### src/rtl/bfly_sched.sv
// Radix-2 DIT in-place FFT butterfly scheduler: walks every stage's butterflies, issues
// operand/twiddle addresses to a fixed-latency datapath and tracks writebacks in a shift pipe.
module bfly_sched #(
  parameter int unsigned LOG2N = 3,
  parameter int unsigned LAT   = 2
) (
  input  logic                       clk,
  input  logic                       rst_n,
  input  logic                       start,
  output logic                       busy,
  output logic                       done,
  output logic                       bf_valid,
  input  logic                       bf_ready,
  output logic [LOG2N-1:0]           rd_addr_a,
  output logic [LOG2N-1:0]           rd_addr_b,
  output logic [LOG2N-2:0]           tw_idx,
  output logic [$clog2(LOG2N)-1:0]   stage,
  output logic                       wr_en,
  output logic [LOG2N-1:0]           wr_addr_a,
  output logic [LOG2N-1:0]           wr_addr_b
);

  localparam int unsigned SW = $clog2(LOG2N);
  localparam int unsigned JW = LOG2N - 1;
  localparam logic [JW-1:0] JLast     = '1;
  localparam logic [SW-1:0] StageLast = SW'(LOG2N - 1);

  typedef enum logic [1:0] {StIdle, StRun, StDrain, StFin} state_e;

  state_e           state_q;
  logic [JW-1:0]    j_q;
  logic [SW-1:0]    stage_q;
  logic             valid_q, busy_q, done_q;

  logic [LAT-1:0]   pv_q;
  logic [LOG2N-1:0] pa_q [LAT];
  logic [LOG2N-1:0] pb_q [LAT];

  logic             issue, drain_last;
  logic [LAT-1:0]   early;
  logic [LOG2N-1:0] j_ext, hbit, hmask, addr_a;
  logic [JW-1:0]    j_lo;

  assign issue = valid_q & bf_ready;

  // The stage's last writeback is leaving the pipe when nothing younger is still in flight.
  always_comb begin
    early          = pv_q;
    early[LAT-1]   = 1'b0;
  end
  assign drain_last = pv_q[LAT-1] & ~(|early);

  // Butterfly j of stage s: insert a zero at bit s of j to get operand a; b sets that bit.
  always_comb begin
    j_ext  = {1'b0, j_q};
    hbit   = LOG2N'(1) << stage_q;
    hmask  = hbit - LOG2N'(1);
    addr_a = ((j_ext & ~hmask) << 1) | (j_ext & hmask);
    j_lo   = j_q & hmask[JW-1:0];
    rd_addr_a = valid_q ? addr_a : '0;
    rd_addr_b = valid_q ? (addr_a | hbit) : '0;
    tw_idx    = valid_q ? (j_lo << (JW - 32'(stage_q))) : '0;
  end

  assign bf_valid  = valid_q;
  assign busy      = busy_q;
  assign done      = done_q;
  assign stage     = stage_q;
  assign wr_en     = pv_q[LAT-1];
  assign wr_addr_a = pa_q[LAT-1];
  assign wr_addr_b = pb_q[LAT-1];

  always_ff @(posedge clk or negedge rst_n) begin
    if (!rst_n) begin
      pv_q <= '0;
      for (int i = 0; i < LAT; i++) begin
        pa_q[i] <= '0;
        pb_q[i] <= '0;
      end
    end else begin
      pv_q[0] <= issue;
      pa_q[0] <= rd_addr_a;
      pb_q[0] <= rd_addr_b;
      for (int i = 1; i < LAT; i++) begin
        pv_q[i] <= pv_q[i-1];
        pa_q[i] <= pa_q[i-1];
        pb_q[i] <= pb_q[i-1];
      end
    end
  end

  always_ff @(posedge clk or negedge rst_n) begin
    if (!rst_n) begin
      state_q <= StIdle;
      j_q     <= '0;
      stage_q <= '0;
      valid_q <= 1'b0;
      busy_q  <= 1'b0;
      done_q  <= 1'b0;
    end else begin
      unique case (state_q)
        StIdle: begin
          if (start) begin
            state_q <= StRun;
            j_q     <= '0;
            stage_q <= '0;
            valid_q <= 1'b1;
            busy_q  <= 1'b1;
          end
        end
        StRun: begin
          if (bf_ready) begin
            if (j_q == JLast) begin
              state_q <= StDrain;
              j_q     <= '0;
              valid_q <= 1'b0;
            end else begin
              j_q <= j_q + 1'b1;
            end
          end
        end
        StDrain: begin
          if (drain_last) begin
            if (stage_q == StageLast) begin
              state_q <= StFin;
              busy_q  <= 1'b0;
              done_q  <= 1'b1;
            end else begin
              state_q <= StRun;
              stage_q <= stage_q + 1'b1;
              j_q     <= '0;
              valid_q <= 1'b1;
            end
          end
        end
        StFin: begin
          state_q <= StIdle;
          done_q  <= 1'b0;
          stage_q <= '0;
        end
        default: state_q <= StIdle;
      endcase
    end
  end

endmodule
### config.mk
export PLATFORM = asap7
export DESIGN_NAME = bfly_sched
export DESIGN_NICKNAME = d
export VERILOG_FILES = /design/src/rtl/bfly_sched.sv
export SDC_FILE = /design/constraint.sdc
export NUM_CORES = 1
export LEC_CHECK = 0
export BUFFER_PORTS_ARGS = -buffer_cell BUFx2_ASAP7_75t_R
export CAP_MARGIN = 20
export CORE_MARGIN = 1.2
export CORE_UTILIZATION = 49
export CORNER = TC
export CTS_CLUSTER_DIAMETER = 10
export DETAILED_ROUTE_END_ITERATION = 8
export PLACE_DENSITY = 0.82
export SYNTH_ARGS = -nofsm -noshare
export SYNTH_HDL_FRONTEND = slang
export SYNTH_SLANG_ARGS = --single-unit
### constraint.sdc
# times in ps, capacitances in fF
create_clock -name clk -period 215 [get_ports clk]
set_input_delay 0 -clock clk [delete_from_list [all_inputs] [get_ports clk]]
set_output_delay 0 -clock clk [all_outputs]
set_load 1 [all_outputs]
# ---- Word level (Yosys, flattened, before mapping)
# Cells that the tools add are included.
# W data, S select, Z words.
dict set report totals {
  ff_bits 23
  wordCells 78
}
dict set report classes {
  addsub 4
  n_eq_ne 11
  n_shift 2
  muxes 30
  n_bitwise 9
  n_reduce_logical 11
}
# cell count
set op_table {}
lappend op_table {{$shl A2 B32 Y2} 1}
lappend op_table {{$mux W2} 13}
lappend op_table {{$ne A2 B2 Y1 const B} 6}
lappend op_table {{$pmux W2 S3} 2}
lappend op_table {{$reduce_and A4 Y1} 3}
lappend op_table {{$mux W1} 9}
lappend op_table {{$eq A2 B2 Y1 const B} 4}
lappend op_table {{$pmux W2 S4} 1}
lappend op_table {{$mux W3} 2}
lappend op_table {{$or A3 B3 Y3} 2}
lappend op_table {{$reduce_and A6 Y1} 1}
lappend op_table {{$reduce_bool A3 Y1} 2}
lappend op_table {{$reduce_and A5 Y1} 1}
lappend op_table {{$add A2 B1 Y2 const B} 2}
lappend op_table {{$and A2 B2 Y2} 2}
lappend op_table {{$pmux W1 S2} 2}
lappend op_table {{$reduce_bool A2 Y1} 2}
lappend op_table {{$and A2 B3 Y3} 1}
lappend op_table {{$pmux W1 S3} 1}
lappend op_table {{$reduce_and A3 Y1} 1}
lappend op_table {{$shl A1 B2 Y3 const A} 1}
lappend op_table {{$sub A2 B2 Y3 const A} 1}
lappend op_table {{$sub A3 B1 Y3 const B} 1}
lappend op_table {{$and A1 B1 Y1} 2}
lappend op_table {{4 further kinds} 4}

# ---- Depth between registers and ports, before layout
# Gate-level depths: netlist (run 1).
dict set report depth {
  depth_word 7
  mapped_depth 5
  mapped_depth_nobuf 4
}

# ---- Least setup slack after synthesis (run 1)
# No wires, ideal clock.
dict set report synth_timing {
  kind {flip-flop to flip-flop}
  startpoint {register state_q[0]}
  endpoint {register j_q[1]}
  t_arrival_ps 191.6
  slack_ps 2.8
  stages_incl_launch_ff 5
  synth_period_minus_slack_ps 212.2
  path_cell_list {DFFASRHQNx1 > INVx1 > AND2x2 > AND4x1 > AO221x2}
}
dict set report synth_between {
  elab_chain_cells 3
}
# item line
set synth_rtl {}
lappend synth_rtl {{start, declared} 30} ;# state_e state_q;
lappend synth_rtl {{start signal, assigned} 94} ;# state_q <= StIdle;
lappend synth_rtl {{start signal, assigned} 104} ;# state_q <= StRun;
lappend synth_rtl {{start signal, assigned} 114} ;# state_q <= StDrain;
lappend synth_rtl {{$eq A2 B2 Y1, or another cell as far along} 101} ;# unique case (state_q)
lappend synth_rtl {{$ne A2 B2 Y1 (no source line) or $reduce_bool A3 Y1 (tied branches)} --}
lappend synth_rtl {{$reduce_and A5 Y1 (no source line)} --}
lappend synth_rtl {{end signal, assigned} 118} ;# j_q <= j_q + 1'b1;
lappend synth_rtl {{end, declared} 31} ;# logic [JW-1:0] j_q;
# Several ways; a longest one is shown, not always the timed one.
# A chain may end at the register's enable or synchronous reset.

# ---- Worst setup path after layout (run 1)
dict set report layout_timing {
  startpoint {register stage_q[1], in the netlist stage[1]}
  endpoint {output port rd_addr_a[1]}
}
dict set report layout_between {
  elab_chain_cells 6
}
# item line
set layout_rtl {}
lappend layout_rtl {{start, declared} 32} ;# logic [SW-1:0] stage_q;
lappend layout_rtl {{start signal, assigned} 130} ;# stage_q <= stage_q + 1'b1;
lappend layout_rtl {{$shl A1 B2 Y3 *} 56} ;# hbit = LOG2N'(1) << stage_q;
lappend layout_rtl {{$sub A3 B1 Y3 *} 57} ;# hmask = hbit - LOG2N'(1);
lappend layout_rtl {{$not A2 Y2} 58} ;# addr_a = ((j_ext & ~hmask) << 1) | (j_ext & hmask);
lappend layout_rtl {{$and A2 B2 Y2} 58}
lappend layout_rtl {{$or A3 B3 Y3 *} 58}
lappend layout_rtl {{$mux W3 *} 60} ;# rd_addr_a = valid_q ? addr_a : '0;
lappend layout_rtl {{end, declared} 14} ;# output logic [LOG2N-1:0] rd_addr_a,
# Mark *: on every way between the ends. The rest lies on a longest branch, timed or not.

==> impl_metrics.tcl, run 1 <==
set metrics [dict create \
    avgViaCountPerCell 5.72 \
    numCtsBuffers 3 \
    die_x_um 8.06 \
    syn_to_final_growth_pct 38.2 \
    crit_path_top_delay_cell "DFFASRHQNx1" \
    cp.required_ps 215 \
    synth-seq-cells 23 \
    ys_seq_area_share_pct 55.5 \
    drc_errors 0 \
    synth_simple_gate_area_share_pct 14.4 \
    vias 1219 \
    ioPinCount 24 \
    synthAdderAreaFrac_pct 0 \
    critPathTopFamily "flip-flops" \
    finish.utilization_pct 71.6 \
    clock_skew_ps 4.56 \
    p_per_area_nw_per_um2 23500 \
    relSlewSlack_pct 68.1 \
    dieArea_um2 65.0 \
    ant_nets 0 \
    dr.pass1.iters 3 \
    m3_length_um 156 \
    wl_per_cell_um 1.46 \
    rsz0062_at_grt "true" \
    grt_first_pass_wirelength_um 513 \
    first_iter_violations 34 \
    cp_max_fo 6 \
    grt_overflow 0 \
    worstPathArrival_ps 233 \
    synthesis.area_um2 15.7 \
    synth_top_cell_area_share_pct 55.5 \
    netlist_top_cells_area "DFFASRHQNx1 55%, INVx1 6.1%, AO32x1 4.5%" \
    fin_crit_sh_pct 108 \
    cts_sinks 23 \
    violations "setup timing" \
    drive_gt1_share_pct 39.9 \
    setup_violations 8 \
    hold_viol 0 \
    top_layer_used "M5" \
    core_um2 30.3 \
    synth_compound_area_share_pct 16.5 \
    synth_commonest_cells "23 x DFFASRHQNx1, 22 x INVx1, 7 x BUFx2" \
    path_cells "BUFx3, NAND2x2, OA22x2, NOR2x1, BUFx3" \
    post-route-min-period_ps 233 \
    start_util_pct 51.8 \
    path_buf_inv 2 \
    synth_comb_area_leader "compound AO/OA/AOI/OAI gates" \
    cts_tree "done" \
    hp-class "in -> reg" \
    die_y_um 8.06 \
    avgSynthCellArea_um2 0.148 \
    yosysMostFrequentCell "DFFASRHQNx1" \
    cpPeakStageDelay_ps 69 \
    diodes 0 \
    clk_latency_ps 49 \
    outcome "finished, violations left" \
    fmaxAchievable_mhz 4300 \
    yosysTopAreaCell "DFFASRHQNx1" \
    maxCapViolCount 0 \
    nets 178 \
    routabilityCongestion 0.531 \
    grt_max_degree 24 \
    m2Wirelength_um 100 \
    synth_xor_area_share_pct 0 \
    crit_path_frequent_cell "BUFx3" \
    grt_pass1_vias 1119 \
    cp-end-kind "primary output" \
    fin_ws_ps -17.6 \
    track_usage_pct 5.98 \
    clk_pin_slew_ps 40 \
    root_buffer "BUFx2" \
    ys_types 25 \
    final-max-slew-violation-count 0 \
    syn_inst 106 \
    io_buffer_count 23 \
    synth_ff_type "DFFASRHQNx1" \
    vdd_drop_max_mv 14.7 \
    num_rows 20 \
    fin_hold_ws_ps 1.96 \
    clockBufferDepth 2 \
    worstSetupStartpointType "register" \
    critPathKind "reg -> out" \
    async_reset_ff_share_pct 100 \
    worstMarginPinSlew_ps 102 \
    power_leakage_nw 17.0 \
    routed_wl_um 310 \
    htreeDepth 1 \
    m4_length_um 32 \
    hpwlAfterDp_um 224 \
    yosysWarnings 1 \
]
==> timing repair <==
item / CTS / global route
setup buffers: 8 / 2
pin swaps: 5 / 1
endpoints found under the hold margin: 28 / 0
hold buffers: 8 / 0
gates resized for setup: 7 / 5
setup endpoints to repair: 7 / 10
==> sequential cells by signal (all words and copies together) (netlist names) <==
signal / cells
bf_valid: 1
busy: 1
done: 1
j_q: 2
pa_q: 3
pb_q: 3
pv_q: 2
stage: 2
state_q: 2
wr_addr_a: 3
wr_addr_b: 3
==> per-layer routing <==
metal,up-vias,global-route usage (%)
M1,452,-
M5,0,3.75
M7,-,0
M2,641,12.2
M3,103,12.1
M4,23,1.30
M6,0,0
==> final cells by class <==
cell class	count	area [µm²]
Sequential cell	23	8.72
Tie cell	23	1.01
Clock buffer	4	0.423
Multi-Input combinational cell	47	4.97
Fill cell	136	8.60
Timing Repair Buffer	51	4.27
Tap cell	40	1.17
Inverter	25	1.17
==> worst register-to-register path, stage delays in order, from the launching register on <==
cell and delay (ps):
DFFASRHQNx1 68, BUFx3 23, INVx3 8, BUFx6f 17, BUFx6f 18, OR5x1 40, NAND2x1 13, AO32x1 27
==> report_power, final <==
| group | switching (W) | internal (W) | total [W] |
|---|---|---|---|
| clock network | 0.0000390 | 0.0000339 | 0.0000730 |
| registers | 0.0000174 | 0.000166 | 0.000184 |
| logic | 0.000128 | 0.000127 | 0.000255 |
| total | 0.000184 | 0.000327 | 0.000511 |
==> stage by stage <==
step	total power (W)	setup WS (ps)	area [µm²]	TNS [ps]	instances
after floorplan	0.000344	2.82	16.7	0	128
after global placement	0.000404	17.7	19.5	0	192
after detailed placement	0.000407	14.1	19.5	0	192
after CTS	0.000502	-14.8	21.4	-67.9	211
after global routing	0.000531	-26.3	21.7	-162	213
final	0.000511	-17.6	21.7	-95.3	213
==> layout by cell type, fill, tap and decap left out, drive strengths merged, types with 2 or more instances in the layout <==
master,n
NAND2,6
AO21,6
AO22,2
DFFASRHQN,23
AND2,4
NOR2,2
OAI22,2
BUF,55
AND3,6
AOI22,2
OR3,4
AO32,6
TIEHI,23
INV,25
==> cells by family (layout without fill, tap and decap cells) <==
group / after synthesis / in the layout
AND/OR/NAND/NOR: 25 / 25
other: 1 / 23
AO/OA/AOI/OAI: 22 / 22
buffers and inverters: 35 / 80
flip-flops: 23 / 23
==> final timing paths <==
path                                 startpoint                     end  slack [ps]  cells past startpoint
max                        stage[1]$_DFFE_PN0P_            rd_addr_a[1]         -18                      5
max reg2reg                stage[1]$_DFFE_PN0P_    stage[1]$_DFFE_PN0P_         -12                      7
min                                       start        busy$_DFFE_PN0P_           2                      4
max in group asynchronous                 rst_n       pb_q[3]$_DFF_PN0_         180                      4
min in group asynchronous                 rst_n  wr_addr_b[1]$_DFF_PN0_           3                      4
min reg2reg                   pa_q[5]$_DFF_PN0_  wr_addr_a[2]$_DFF_PN0_          42                      1
No activity file was read; power rests on OpenSTA's default activity.
==> inputs of run 2 (changes only) <==
--- a/config.mk
+++ b/config.mk
@@ -13,6 +13,7 @@
 export CTS_CLUSTER_DIAMETER = 10
 export DETAILED_ROUTE_END_ITERATION = 8
 export PLACE_DENSITY = 0.82
+export REMOVE_ABC_BUFFERS = 1
 export SYNTH_ARGS = -nofsm -noshare
 export SYNTH_HDL_FRONTEND = slang
 export SYNTH_SLANG_ARGS = --single-unit
==> run 2 against run 1 <==
  * The flow still finishes with violations (setup timing)
  * Clock power is 21% lower
  * Final area shrank 2.9%
  * Core utilization decreased by 2.1 points
  * First-iteration DRC count is 32% higher
  * Worst setup slack worse by 5.3 ps
  * Clock skew up 0.96 ps
  * Wire length is 2.6% lower
  * Worst hold slack gained 0.39 ps
  * Critical path type unchanged
  * Die area unchanged
  * Non-clock buffer count decreased by 6
  * Sequential power about the same
  * Largest power group unchanged
  * Combinational power decreased by 7.8%
==> impl_metrics.tcl, run 2 (synthesized netlist as in run 1, its figures left out) <==
set metrics [dict create \
    dieArea_um2 65.0 \
    clock_skew_ps 5.52 \
    worstPathArrival_ps 238 \
    rsz0062_at_grt "true" \
    cts_tree "done" \
    fmaxAchievable_mhz 4200 \
    outcome "finished, violations left" \
    setup_violations 11 \
    dp.cells 191 \
    critPathKind "reg -> out" \
    first_iter_violations 45 \
    violations "setup timing" \
    m4_usage_pct 1.74 \
    nets 172 \
    vias 1140 \
    io_buffer_count 23 \
    m3_length_um 167 \
    drc_errors 0 \
    hold_viol 0 \
    grt_util_m3_pct 13.3 \
    start_util_pct 51.8 \
    power_leakage_nw 16.0 \
    path_cells "BUFx6f, NAND2x2, OA22x2, OAI22x1, BUFx3" \
    ioPinCount 24 \
    vdd_drop_max_mv 11.7 \
    hpwlAfterDp_um 227 \
    cpPeakStageDelay_ps 79 \
    avgViaCountPerCell 5.51 \
    clockBufferDepth 2 \
    grt_overflow 0 \
    num_rows 20 \
    worstSetupStartpointType "register" \
    numCtsBuffers 3 \
    gr-usage-m2_pct 11.9 \
    clk_pin_slew_ps 43 \
    final_cell_mix "28 x BUFx2, 23 x DFFASRHQNx1, 23 x TIEHIx1, 22 x INVx1, 15 x BUFx3" \
    maxCapViolCount 0 \
    routabilityCongestion 0.497 \
    m4_length_um 23 \
    top_usage_layer "M3" \
    grt_max_degree 24 \
    dr.pass1.iters 3 \
    grt_pass1_vias 1149 \
    core_um2 30.3 \
    cp-end-kind "primary output" \
    mostFrequentLayoutCell "BUFx2" \
    clk_latency_ps 50 \
    crit_path_top_delay_cell "DFFASRHQNx1" \
    m2Wirelength_um 97 \
    ant_nets 0 \
    hp-class "in -> async" \
    diodes 0 \
    worstMarginPinSlew_ps 99.9 \
    htreeDepth 1 \
    grt_first_pass_wirelength_um 514 \
    final-max-slew-violation-count 0 \
    finish.utilization_pct 69.6 \
    syn_to_final_growth_pct 34.2 \
    post-route-min-period_ps 238 \
    fin_crit_sh_pct 111 \
    track_usage_pct 6.09 \
    die_x_um 8.06 \
    die_y_um 8.06 \
    wl_per_cell_um 1.46 \
    p_per_area_nw_per_um2 22600 \
    nFillCells 140 \
    cp_max_fo 4 \
    finalNonFillerCells 207 \
    routed_wl_um 302 \
    relSlewSlack_pct 68.8 \
    fin_ws_ps -22.9 \
    cts_sinks 23 \
    root_buffer "BUFx2" \
    cp.required_ps 215 \
    drive_gt1_share_pct 36.5 \
]
[run 2: per-layer routing]
layer / vias up / part of all wire [%]
M6: 0 / 0
M5: 0 / 4.3
M1: 440 / -
M3: 70 / 55
M2: 615 / 32
M4: 15 / 7.6
M7: - / 0
[run 2: worst paths after layout]
check	to	startpoint	slack, ps	depth (start not counted)
hold reg to reg	wr_addr_a[2]$_DFF_PN0_	pa_q[5]$_DFF_PN0_	39	1
min in group clk	pv_q[0]$_DFF_PN0_	bf_ready	3	4
setup / recovery	rd_addr_b[1]	stage[1]$_DFFE_PN0P_	-23	5
setup reg to reg	stage[1]$_DFFE_PN0P_	stage[1]$_DFFE_PN0P_	-12	6
hold / removal	wr_addr_b[1]$_DFF_PN0_	rst_n	2	4
max in group asynchronous	pv_q[0]$_DFF_PN0_	rst_n	183	4
[run 2: worst max-delay path, delay by kind of cell (launching register included)]
| family | cells | cell delay [ps] |
|---|---|---|
| compound gates | 2 | 43 |
| simple gates | 1 | 14 |
| flops | 1 | 79 |
| buf+inv | 2 | 50 |
[run 2: metrics by stage]
step                      instance area (µm²)  power, W  TNS, ps  setup slack (ps)  hold WS [ps]
final                                    21.1  0.000477     -124             -22.9          2.35
after global routing                     21.1  0.000498     -214             -30.6          1.62
after CTS                                20.9  0.000475     -110             -24.7          1.80
after detailed placement                 19.6  0.000410        0              5.09          18.8
after global placement                   19.6  0.000405        0              10.6          18.3
after floorplan                          15.7  0.000322        0              2.80         -21.2
[run 2: timing repair]
item / 4_1_cts / 5_1_grt
pin swaps: 3 / 4
setup endpoints to repair: 7 / 13
setup buffers: 4 / 2
hold buffers: 7 / 0
resized for setup: 9 / 2
hold endpoints to repair: 28 / 0
[run 2: final cells by class]
type | count | area (µm²) | area share (%)
flip-flops and latches | 23 | 8.72 | 41.3
multi-input cells | 47 | 4.91 | 23.3
repair buffers | 45 | 3.83 | 18.2
well taps | 40 | 1.17 | 5.53
inverters | 25 | 1.15 | 5.46
tie cells | 23 | 1.01 | 4.77
clock buffers | 3 | 0.219 | 1.04
clock inverters | 1 | 0.0875 | 0.415
[run 2: report_power, final]
group | switching [W] | internal, W
clock | 0.0000407 | 0.0000168
sequential | 0.0000183 | 0.000166
combinational | 0.000121 | 0.000114
total | 0.000180 | 0.000297
